==> src/rtl/mcs51_intc.sv <==
// MCS-51 style interrupt controller: 5 sources, fixed in-level order, optional
// two-level priority with nesting (define MCS51_INTC_PRIO_EN), reti holdoff.
module mcs51_intc #(
  parameter int HOLDOFF_CYCLES = 1
) (
  input  logic        clk,
  input  logic        reset_n,
  input  logic [4:0]  src_flag,
  input  logic [1:0]  it_mode,
  input  logic [7:0]  ie,
  input  logic [7:0]  ip,
  input  logic        int_ack,
  input  logic        reti_pulse,
  output logic        int_req,
  output logic [15:0] int_vector,
  output logic        int_prio,
  output logic [2:0]  int_src,
  output logic [4:0]  int_clr,
  output logic [1:0]  in_service
);

  localparam logic [1:0] HOLD_LOAD = 2'(HOLDOFF_CYCLES);

  logic [1:0]  hold_cnt;
  logic [1:0]  hold_nxt;
  logic [1:0]  svc_nxt;
  logic [4:0]  elig;
  logic [4:0]  hi_mask;
  logic [4:0]  lo_mask;
  logic        ack_ok;
  logic        win_ok;
  logic        win_prio;
  logic [2:0]  win_src;
  logic        req_nxt;
  logic [4:0]  clr_nxt;

  // Lowest index wins within a level: INT0 > T0 > INT1 > T1 > SER.
  function automatic logic [2:0] pick_first(input logic [4:0] m);
    logic [2:0] idx;
    idx = 3'd0;
    for (int i = 4; i >= 0; i--) begin
      if (m[i]) idx = 3'(i);
    end
    return idx;
  endfunction

  assign elig = {5{ie[7]}} & ie[4:0] & src_flag;

`ifdef MCS51_INTC_PRIO_EN
  assign hi_mask = elig & ip[4:0];
  logic ie_unused;
  assign ie_unused = ^{ie[6:5], ip[7:5]};
`else
  assign hi_mask = 5'b0;
  logic ip_unused;
  assign ip_unused = ^{ie[6:5], ip};
`endif

  assign lo_mask = elig & ~hi_mask;
  assign ack_ok  = int_ack & int_req;

  always_comb begin
    svc_nxt  = in_service;
    hold_nxt = 2'd0;
    win_ok   = 1'b0;
    win_prio = 1'b0;
    win_src  = 3'd0;
    clr_nxt  = 5'b0;

    // RETI releases the most recent level before a same-cycle ack is recorded.
    if (reti_pulse) begin
      if (svc_nxt[1]) svc_nxt[1] = 1'b0;
      else            svc_nxt[0] = 1'b0;
    end
    if (ack_ok) svc_nxt[int_prio] = 1'b1;

    if (reti_pulse)          hold_nxt = HOLD_LOAD;
    else if (hold_cnt != 0)  hold_nxt = hold_cnt - 2'd1;

    if (|hi_mask) begin
      win_src  = pick_first(hi_mask);
      win_prio = 1'b1;
      win_ok   = ~svc_nxt[1];
    end else if (|lo_mask) begin
      win_src  = pick_first(lo_mask);
      win_prio = 1'b0;
      win_ok   = (svc_nxt == 2'b00);
    end

    // Hardware clears edge-latched and timer flags; level INTx and serial stay.
    if (ack_ok) begin
      case (int_src)
        3'd0:    clr_nxt[0] = it_mode[0];
        3'd1:    clr_nxt[1] = 1'b1;
        3'd2:    clr_nxt[2] = it_mode[1];
        3'd3:    clr_nxt[3] = 1'b1;
        default: clr_nxt    = 5'b0;
      endcase
    end
  end

  assign req_nxt = win_ok & ~ack_ok & (hold_nxt == 2'd0);

  always_ff @(posedge clk or negedge reset_n) begin
    if (!reset_n) begin
      int_req    <= 1'b0;
      int_vector <= 16'h0000;
      int_prio   <= 1'b0;
      int_src    <= 3'd0;
      int_clr    <= 5'b0;
      in_service <= 2'b00;
      hold_cnt   <= 2'd0;
    end else begin
      int_req    <= req_nxt;
      int_clr    <= clr_nxt;
      in_service <= svc_nxt;
      hold_cnt   <= hold_nxt;
      if (req_nxt) begin
        int_vector <= {10'b0, win_src, 3'b011};
        int_prio   <= win_prio;
        int_src    <= win_src;
      end
    end
  end

endmodule

==> config.mk <==
export PLATFORM = asap7
export DESIGN_NAME = mcs51_intc
export DESIGN_NICKNAME = d
export VERILOG_FILES = /design/src/rtl/mcs51_intc.sv
export SDC_FILE = /design/constraint.sdc
export NUM_CORES = 1
export LEC_CHECK = 0
export BUFFER_PORTS_ARGS = -buffer_cell BUFx2_ASAP7_75t_R
export CAP_MARGIN = 20
export CORE_MARGIN = 0.5
export CORE_UTILIZATION = 44
export CORNER = TC
export DETAILED_ROUTE_END_ITERATION = 8
export GPL_TIMING_DRIVEN = 0
export PLACE_DENSITY = 0.81
export SETUP_SLACK_MARGIN = 5.0
export SLEW_MARGIN = 20
export SYNTH_ARGS = -nofsm -noshare
export SYNTH_HDL_FRONTEND = slang
export SYNTH_SLANG_ARGS = --single-unit
==> constraint.sdc <==
# times in ps, capacitances in fF
create_clock -name clk -period 255 [get_ports clk]
set_input_delay 25.5 -clock clk [delete_from_list [all_inputs] [get_ports clk]]
set_output_delay 25.5 -clock clk [all_outputs]
set_load 5 [all_outputs]
==> impl_metrics.json, run 1 <==
{
  "period_needed_ps": 214,
  "fin_crit_sh_pct": 84.0,
  "drc": 0,
  "critical_path.cell_chain": "INVx1 > BUFx2 > BUFx2",
  "grt-ovfl-total": 0,
  "drtIter0Drc": 13,
  "synth_compound_gate_area_share_pct": 12.4,
  "hp-class": "primary input to register",
  "synth_comb_area_leader": "simple AND/OR/NAND/NOR gates",
  "firstDrtPassIters": 3,
  "post_cts_resize_count": 0,
  "critPathMaxFanout": 6,
  "layout-area-overhead-vs-synth_pct": 43.1,
  "most-common-layout-cells": "55 x BUFx2, 15 x INVx1, 13 x TIELOx1, 13 x DFFASRHQNx1, 13 x TIEHIx1",
  "clkTransAtPathRegs_ps": 23,
  "cts_tree": "built",
  "setup_viol": 0,
  "maxCapViolations": 0,
  "ys_seq_elements": 13,
  "min_from": "it_mode[1]",
  "finalMaxSlewViolations": 0,
  "fp.dieH_um": 6.07,
  "h-tree-depth": 1,
  "startpoint_type": "register",
  "synth_fa_ha_area_share_pct": 0,
  "drt.antenna.violating_nets": 0,
  "fillers": 128,
  "status": "finished, final reports clean",
  "finalWirelength_um": 176,
  "r2r_start": "in_service[1]",
  "dieArea_um2": 36.8,
  "syn_area_um2": 11.3,
  "fin_setup_tns_ps": 0,
  "synthXorXnorAreaFrac_pct": 0,
  "ioPinCount": 55,
  "layout_setup_ws_ps": 40.8,
  "ctsHoldBuffers": 2,
  "path_buf_inv": 3,
  "cts_buffers": 3,
  "post-cts-setup-buffer-count": 0,
  "drive_gt1_share_pct": 48.3,
  "rows": 18,
  "cts_root_buffer": "BUFx2",
  "clkSinkCount": 13,
  "power_density_nw_per_um2": 9420,
  "grt_pass1_wl_um": 298,
  "dr_total_vias": 816,
  "min_to": "int_clr[2]",
  "via_per_inst": 4.51,
  "max_slew_margin_pct": 82.7,
  "gp_congestion": 0.507,
  "ys_warn_count": 1,
  "chipWidth_um": 6.07,
  "port_buffers": 31,
  "cp_common_cell": "BUFx2",
  "grt_max_degree": 14,
  "rsz0062_at_grt": "false",
  "crit_type": "register to primary output",
  "ff2ff_path_depth": 4,
  "initial_utilization_pct": 46.3,
  "ys_seq_area_share_pct": 43.6,
  "cp_top_family": "flip-flops",
  "diodes": 0,
  "worst_path_max_delay_cell": "DFFASRHQNx1",
  "arrival_ps": 189,
  "hold_depth": 2,
  "finalNetCount": 173,
  "synth_cell_types": 29,
  "wl_per_cell_um": 0.972,
  "dpl.hpwl_um": 151,
  "p_leak_nw": 12.1,
  "skew_ps": 2.91,
  "synth.avg_cell_area_um2": 0.136,
  "crit_required_ps": 230,
  "mostFrequentLayoutCell": "BUFx2",
  "max-clock-path-buffers": 2,
  "max_stage_delay_ps": 80,
  "grt_pass1_vias": 771,
  "endpoint_kind": "primary output",
  "worst_pin_slew_ps": 55.3,
  "r2r-end": "int_src[0]",
  "fmax_mhz": 4670,
  "post-place-ws_ps": 53.1,
  "syn_inst": 83,
  "startpoint": "int_src[2]",
  "grt_usage_pct": 6.60,
  "synthSimpleGateAreaFrac_pct": 22.3,
  "clk_latency_ps": 41,
  "reg2reg_slack_ps": 48,
  "coreArea_um2": 24.4,
  "vdd_drop_max_mv": 3.92,
  "hold_viol": 0
}
[sequential cells by signal, summed over array words and instances (netlist names)]
register / cells
hold_cnt: 2
int_src: 3
int_clr: 4
int_req: 1
in_service: 2
int_vector: 1
[per-stage QoR]
step                instances  cell area [µm²]  power, mW  hold WS [ps]  util, %
finish                    181             16.2      0.152          4.21     66.2
global route              181             16.2      0.157          2.06     66.2
CTS                       180             16.1      0.152         0.964     65.9
detailed placement        174             15.7      0.118          31.4     64.2
global placement          174             15.7      0.118          31.6     64.2
floorplan                 107             12.3      0.101          4.34        -
[final cells by class]
class	count	area [µm²]	share of cell area [%]
Clock buffer	4	0.292	1.80
Tie cell	26	1.14	7.03
Inverter	16	0.714	4.42
Timing Repair Buffer	34	2.48	15.3
Sequential cell	13	4.93	30.5
Multi-Input combinational cell	33	3.92	24.3
Buffer	19	1.65	10.2
Tap cell	36	1.05	6.49
[synthesized netlist by cell type]
cell	n	area (µm²)
BUFx2	17	1.24
AND2x2	2	0.175
AO32x1	2	0.233
TIEHIx1	1	0.0437
OR2x2	2	0.175
INVx2	1	0.0583
AO22x2	1	0.146
NAND2x1	4	0.350
BUFx6f	1	0.146
AND3x4	1	0.204
INVx1	15	0.656
TIELOx1	1	0.0437
AND3x1	1	0.0875
NAND3x1	2	0.321
OR2x6	1	0.175
AND2x4	1	0.146
AOI22x1	1	0.146
OA31x2	1	0.219
NOR2x1	2	0.175
OR3x1	2	0.175
DFFASRHQNx1	13	4.93
AND4x1	2	0.204
AND3x2	1	0.102
AO21x1	2	0.175
OA211x2	1	0.117
AO22x1	1	0.131
BUFx12f	1	0.262
AO31x2	1	0.233
AND5x1	2	0.233
[worst max path at each step]
stage	slack [ps]	endpoint	depth (start not counted)
after global routing	33	int_vector[5]	3
after global placement	54	int_src[2]	4
after floorplan	59	int_src[2]	4
final	41	int_vector[5]	3
after CTS	40	int_vector[5]	3
after detailed placement	53	int_src[2]	4
[kinds of logic after synthesis]
kind of cell	Yosys count
compound gates	10
buf+inv	35
flops	13
other cells	2
simple gates	23
[report_power, final]
part	total, mW	leakage (nW)	switching [mW]	internal [mW]
logic	0.0669	9.82	0.0396	0.0273
clock network	0.0347	0.273	0.0188	0.0159
registers	0.0507	2.05	0.00409	0.0466
total	0.152	12.1	0.0625	0.0898
[routing by layer]
layer | global-route usage [%] | vias up | routed length, µm
M7 | 0 | - | 0
M1 | - | 346 | -
M4 | 2.16 | 18 | 19
M5 | 4.56 | 0 | 12
M6 | 0 | 0 | 0
M2 | 12.8 | 389 | 57
M3 | 13.2 | 63 | 87
(Power assumes the default switching activity.)
==> inputs of run 2 (changes only) <==
--- a/config.mk
+++ b/config.mk
@@ -5,14 +5,15 @@
 export SDC_FILE = /design/constraint.sdc
 export NUM_CORES = 1
 export LEC_CHECK = 0
+export ABC_AREA = 1
 export BUFFER_PORTS_ARGS = -buffer_cell BUFx2_ASAP7_75t_R
 export CAP_MARGIN = 20
 export CORE_MARGIN = 0.5
-export CORE_UTILIZATION = 44
+export CORE_UTILIZATION = 43
 export CORNER = TC
 export DETAILED_ROUTE_END_ITERATION = 8
 export GPL_TIMING_DRIVEN = 0
-export PLACE_DENSITY = 0.81
+export PLACE_DENSITY = 0.8
 export SETUP_SLACK_MARGIN = 5.0
 export SLEW_MARGIN = 20
 export SYNTH_ARGS = -nofsm -noshare
==> constraint.sdc (replaced) <==
# times in ps, capacitances in fF
create_clock -name clk -period 210 [get_ports clk]
set_input_delay 21 -clock clk [delete_from_list [all_inputs] [get_ports clk]]
set_output_delay 21 -clock clk [all_outputs]
set_load 5 [all_outputs]
==> impl_metrics.json, run 2 <==
{
  "status": "finished, final reports clean",
  "grt_pass1_vias": 838,
  "layout_setup_ws_ps": 5.30,
  "drive_gt1_share_pct": 48.4,
  "synthFlopType": "DFFASRHQNx1",
  "coreArea_um2": 24.1,
  "startpoint_type": "register",
  "drt.antenna.violating_nets": 0,
  "ioPinCount": 55,
  "seq_area_um2": 4.93,
  "clk_latency_ps": 41,
  "hold_viol": 0,
  "top_regs": "int_clr x4, int_src x3",
  "synthTopCellsByArea": "DFFASRHQNx1 45%, BUFx2 11%, INVx1 6.8%",
  "final_core_util_pct": 69.1,
  "globalRoutem3Util_pct": 15.1,
  "synth_area_leader_cell": "DFFASRHQNx1",
  "synth_cell_types": 21,
  "critPathMaxFanout": 6,
  "dpl.hpwl_um": 154,
  "largest_reg_flops": 4,
  "gr-usage-m4_pct": 1.44,
  "skew_ps": 2.60,
  "gr-usage-m2_pct": 11.8,
  "max_slew_margin_pct": 82.1,
  "rows": 18,
  "intPower_uw": 108,
  "fillers": 134,
  "dieArea_um2": 36.7,
  "synth_common_cells": "17 x BUFx2, 17 x INVx1, 13 x DFFASRHQNx1",
  "finalNetCount": 185,
  "fin_setup_tns_ps": 0,
  "finalInstanceArea_um2": 16.7,
  "regMostFlops": "int_clr",
  "worst_path_max_delay_cell": "DFFASRHQNx1",
  "p_clk_share_pct": 22.6,
  "pwr-share-comb_pct": 45.7,
  "syn_inst": 86,
  "p_leak_nw": 12.8,
  "fin_crit_sh_pct": 97.5,
  "critical_path.cell_chain": "AOI21x1 > NOR2x2 > NAND2x2 > OR2x6 > OA21x2",
  "drc": 0,
  "via_per_inst": 4.38,
  "grt_pass1_wl_um": 308,
  "crit_type": "register to register",
  "fp.dieH_um": 6.06,
  "port_buffers": 31,
  "synth_top_area_share_pct": 44.8,
  "maxCapViolations": 0,
  "clkTransAtPathRegs_ps": 23,
  "syn_area_um2": 11.0,
  "dr_total_vias": 846,
  "grt_usage_pct": 6.75,
  "crit_required_ps": 234,
  "multiInputGateArea_um2": 3.97,
  "cts_buffers": 3,
  "dpl-instance-area_um2": 15.4,
  "mostFrequentLayoutCell": "BUFx2",
  "chipWidth_um": 6.06,
  "finalMaxSlewViolations": 0,
  "diodes": 0,
  "clkSinkCount": 13,
  "synth.avg_cell_area_um2": 0.128,
  "p_switching_uw": 76.0,
  "power_density_nw_per_um2": 11000,
  "max_stage_delay_ps": 75,
  "cts_tree": "built",
  "grt-ovfl-total": 0,
  "finalWirelength_um": 186,
  "hp-class": "primary input to asynchronous set/reset pin",
  "post-place-ws_ps": 2.57,
  "endpoint_kind": "register",
  "firstDrtPassIters": 2,
  "layout-area-overhead-vs-synth_pct": 51.9,
  "cts_root_buffer": "BUFx2",
  "initial_utilization_pct": 45.5,
  "arrival_ps": 229,
  "ys_seq_area_share_pct": 44.8,
  "ys_seq_elements": 13,
  "most-common-layout-cells": "57 x BUFx2, 16 x INVx1, 13 x TIELOx1, 13 x DFFASRHQNx1, 13 x TIEHIx1",
  "h-tree-depth": 1,
  "setup_viol": 0,
  "drtIter0Drc": 15,
  "gp_congestion": 0.504,
  "rsz0062_at_grt": "true",
  "fmax_mhz": 4890,
  "async_flop_share_pct": 100,
  "period_needed_ps": 205,
  "grt_max_degree": 14,
  "ys_warn_count": 1,
  "worst_pin_slew_ps": 57.3,
  "seqPwrFrac_pct": 31.7,
  "gr-max-usage-layer": "M3",
  "p_sw_share_pct": 41.4,
  "wl_per_cell_um": 0.964,
  "vdd_drop_max_mv": 4.31,
  "max-clock-path-buffers": 2
}
[run 2: through the flow]
step	hold slack (ps)	std cells	power [mW]
3_5_place_dp	27.5	177	0.136
5_1_grt	9.65	193	0.191
4_1_cts	9.27	190	0.182
3_3_place_gp	27.0	177	0.135
2_1_floorplan	-0.163	110	0.116
6_report	9.55	193	0.184
[run 2: worst paths after layout]
path                               start            end  slack [ps]  depth (start not counted)
max in group asynchronous        reset_n     int_src[0]         180                          3
hold / removal                   reset_n     int_clr[1]          10                          3
setup / recovery           in_service[1]     int_src[2]           5                          5
hold reg to reg            int_vector[1]  int_vector[1]          56                          1
setup reg to reg           in_service[1]     int_src[2]           5                          5
min in group clk              reti_pulse  in_service[1]          10                          3
[run 2: layout make-up]
cell class	count	share of cell area, %
sequential	13	29.5
multi-input combinational	36	23.8
timing repair buffer	43	19.4
buffer	17	7.42
tie	26	6.81
tap	36	6.29
inverter	18	5.07
clock buffer	4	1.75
[run 2: timing repair]
| action | CTS | global route |
|---|---|---|
| hold buffers | 5 | 0 |
| endpoints found under the hold margin | 16 | 0 |
| setup buffers | 4 | 3 |
| gates resized for setup | 1 | 0 |
| pin swaps | 5 | 2 |
| setup endpoints to repair | 3 | 3 |
[run 2: power groups by stage]
stage	Combinational [mW]	Sequential (mW)	Clock [mW]
floorplan	0.0559	0.0606	0
global placement	0.0740	0.0610	0
detailed placement	0.0745	0.0612	0
CTS	0.0804	0.0589	0.0423
global route	0.0876	0.0587	0.0444
finish	0.0840	0.0583	0.0416
[run 2: critical path: cells and delay by family, from the launching register on]
family          cells  cell delay, ps
compound gates      2              44
simple gates        3              68
flops               1              75
[run 2: cell families (layout without fill, tap and decap cells)]
family,count (synthesis),in the layout,synth area share (%)
AOI/OAI and AO/OA,9,9,9.15
and+or+nand+nor,27,27,26.4
DFF,13,13,44.8
other,2,26,0.796
buffers and inverters,35,82,18.8
[run 2: routing by layer]
metal | part of all wire, % | wire [µm]
M5 | 7.5 | 14
M3 | 54 | 100
M2 | 28 | 53
M7 | 0 | 0
M4 | 9.1 | 17
M6 | 0 | 0
==> inputs of run 3 (changes only) <==
==> constraint.sdc (replaced) <==
# times in ps, capacitances in fF
create_clock -name clk -period 210 [get_ports clk]
set_input_delay 0 -clock clk [delete_from_list [all_inputs] [get_ports clk]]
set_output_delay 0 -clock clk [all_outputs]
set_load 5 [all_outputs]
==> impl_metrics.json, run 3 (synthesized netlist as in run 2, its figures left out) <==
{
  "dpl.hpwl_um": 154,
  "fp.dieH_um": 6.06,
  "cp.depth": 5,
  "diodes": 0,
  "post_cts_resize_count": 0,
  "firstDrtPassIters": 2,
  "worst_path_max_delay_cell": "DFFASRHQNx1",
  "ff2ff_path_depth": 5,
  "seq_area_um2": 4.93,
  "grt_max_degree": 14,
  "finalWirelength_um": 194,
  "grt_pass1_wl_um": 315,
  "dieArea_um2": 36.7,
  "regMostFlops": "int_clr",
  "grt-ovfl-total": 0,
  "rows": 18,
  "dr_total_vias": 865,
  "wl_per_cell_um": 0.985,
  "finalInstanceArea_um2": 17.0,
  "p_leak_nw": 13.0,
  "finalMaxSlewViolations": 0,
  "worst_pin_slew_ps": 56.7,
  "port_buffers": 31,
  "period_needed_ps": 206,
  "h-tree-depth": 1,
  "drive_gt1_share_pct": 49.1,
  "ioPinCount": 55,
  "grt_usage_pct": 6.88,
  "fillers": 126,
  "hp-class": "primary input to register",
  "crit_type": "register to register",
  "critPathMaxFanout": 6,
  "via_per_inst": 4.39,
  "top_regs": "int_clr x4, int_src x3",
  "path_buf_inv": 0,
  "r2r-end": "int_src[2]",
  "arrival_ps": 230,
  "skew_ps": 2.77,
  "grt_pass1_vias": 856,
  "power_density_nw_per_um2": 10700,
  "vdd_drop_max_mv": 4.25,
  "setup_viol": 0,
  "mostFrequentLayoutCell": "BUFx2",
  "max-clock-path-buffers": 2,
  "cts_buffers": 3,
  "fin_crit_sh_pct": 97.9,
  "final_core_util_pct": 70.2,
  "clkSinkCount": 13,
  "critical_path.cell_chain": "AOI21x1 > NOR2x2 > NAND2x2 > OR2x6 > OA21x2",
  "most-common-layout-cells": "62 x BUFx2, 17 x INVx1, 13 x TIELOx1, 13 x DFFASRHQNx1, 13 x TIEHIx1",
  "largest_reg_flops": 4,
  "reg2reg_slack_ps": 4,
  "crit_required_ps": 234,
  "initial_utilization_pct": 45.5,
  "drt.antenna.violating_nets": 0,
  "startpoint": "in_service[1]",
  "hold_viol": 0,
  "clkTransAtPathRegs_ps": 23,
  "max_slew_margin_pct": 82.3,
  "r2r_start": "in_service[1]",
  "p_total_uw": 182,
  "layout-area-overhead-vs-synth_pct": 54.2,
  "cp_top_family": "flip-flops",
  "dpl-instance-area_um2": 15.4,
  "drtIter0Drc": 12,
  "maxCapViolations": 0,
  "multiInputGateArea_um2": 3.97,
  "rsz0062_at_grt": "true",
  "chipWidth_um": 6.06,
  "max_stage_delay_ps": 75,
  "startpoint_type": "register",
  "critPathCapture": "int_src[2]",
  "finalNetCount": 189,
  "coreArea_um2": 24.1,
  "clk_latency_ps": 41,
  "gp_congestion": 0.504,
  "status": "finished, final reports clean",
  "fmax_mhz": 4870,
  "cts_root_buffer": "BUFx2",
  "cts_tree": "built",
  "drc": 0,
  "endpoint_kind": "register"
}
[run 3: cell count changes in the layout (fill, tap and decap cells not counted)]
cell,previous run,this run
BUFx3,7,6
INVx2,1,0
BUFx2,57,62
INVx1,16,17
[run 3: what timing repair did]
action | 4_1_cts | 5_1_grt
setup buffers | 3 | 3
pin swaps | 5 | 2
endpoints found under the hold margin | 19 | 0
setup endpoints to repair | 1 | 3
hold buffers | 10 | 0
[run 3: how the worst min path moves through the flow]
stage / startpoint / cells after the start / end / slack [ps]
floorplan: reset_n / 0 / hold_cnt[0] / -21
global placement: reset_n / 1 / int_clr[1] / 6
detailed placement: reset_n / 1 / int_clr[3] / 7
CTS: reti_pulse / 4 / hold_cnt[1] / 0.6
global route: reti_pulse / 4 / hold_cnt[1] / 0.9
finish: src_flag[0] / 6 / int_src[0] / 1
[run 3: area by class of cell]
type | instances | share of cell area [%]
tie | 26 | 6.71
sequential | 13 | 29.1
tap | 36 | 6.19
clock buffer | 4 | 1.72
multi-input combinational | 36 | 23.4
timing repair buffer | 47 | 20.7
buffer | 17 | 7.31
inverter | 18 | 4.90
[run 3: power by group]
| part | internal (mW) | switching (mW) | total (mW) | leakage [nW] |
|---|---|---|---|---|
| Sequential | 0.0551 | 0.00454 | 0.0596 | 2.02 |
| Clock | 0.0193 | 0.0226 | 0.0419 | 0.273 |
| Combinational | 0.0318 | 0.0488 | 0.0806 | 10.7 |
| Total | 0.106 | 0.0759 | 0.182 | 13.0 |
[run 3: worst register-to-register path: stages (launching register included)]
cell and delay (ps):
DFFASRHQNx1 75, AOI21x1 24, NOR2x2 17, NAND2x2 24, OR2x6 28, OA21x2 21
[run 3: metrics by stage]
step           TNS (ps)  instances  setup slack, ps  hold WS (ps)
2_1_floorplan    -0.646        110           -0.646         -21.2
3_3_place_gp          0        177             3.68          6.01
3_5_place_dp          0        177             2.57          6.52
4_1_cts               0        194             5.38         0.640
5_1_grt           -2.21        197            -2.21         0.900
6_report              0        197             4.48          1.11
[run 3: metal layers]
layer	GRT usage, %	wire length, µm	share of wire, %
M2	12.3	56	29
M3	15.6	105	54
M4	1.32	17	8.8
M5	4.44	14	7.2
M6	0	0	0
M7	0	0	0
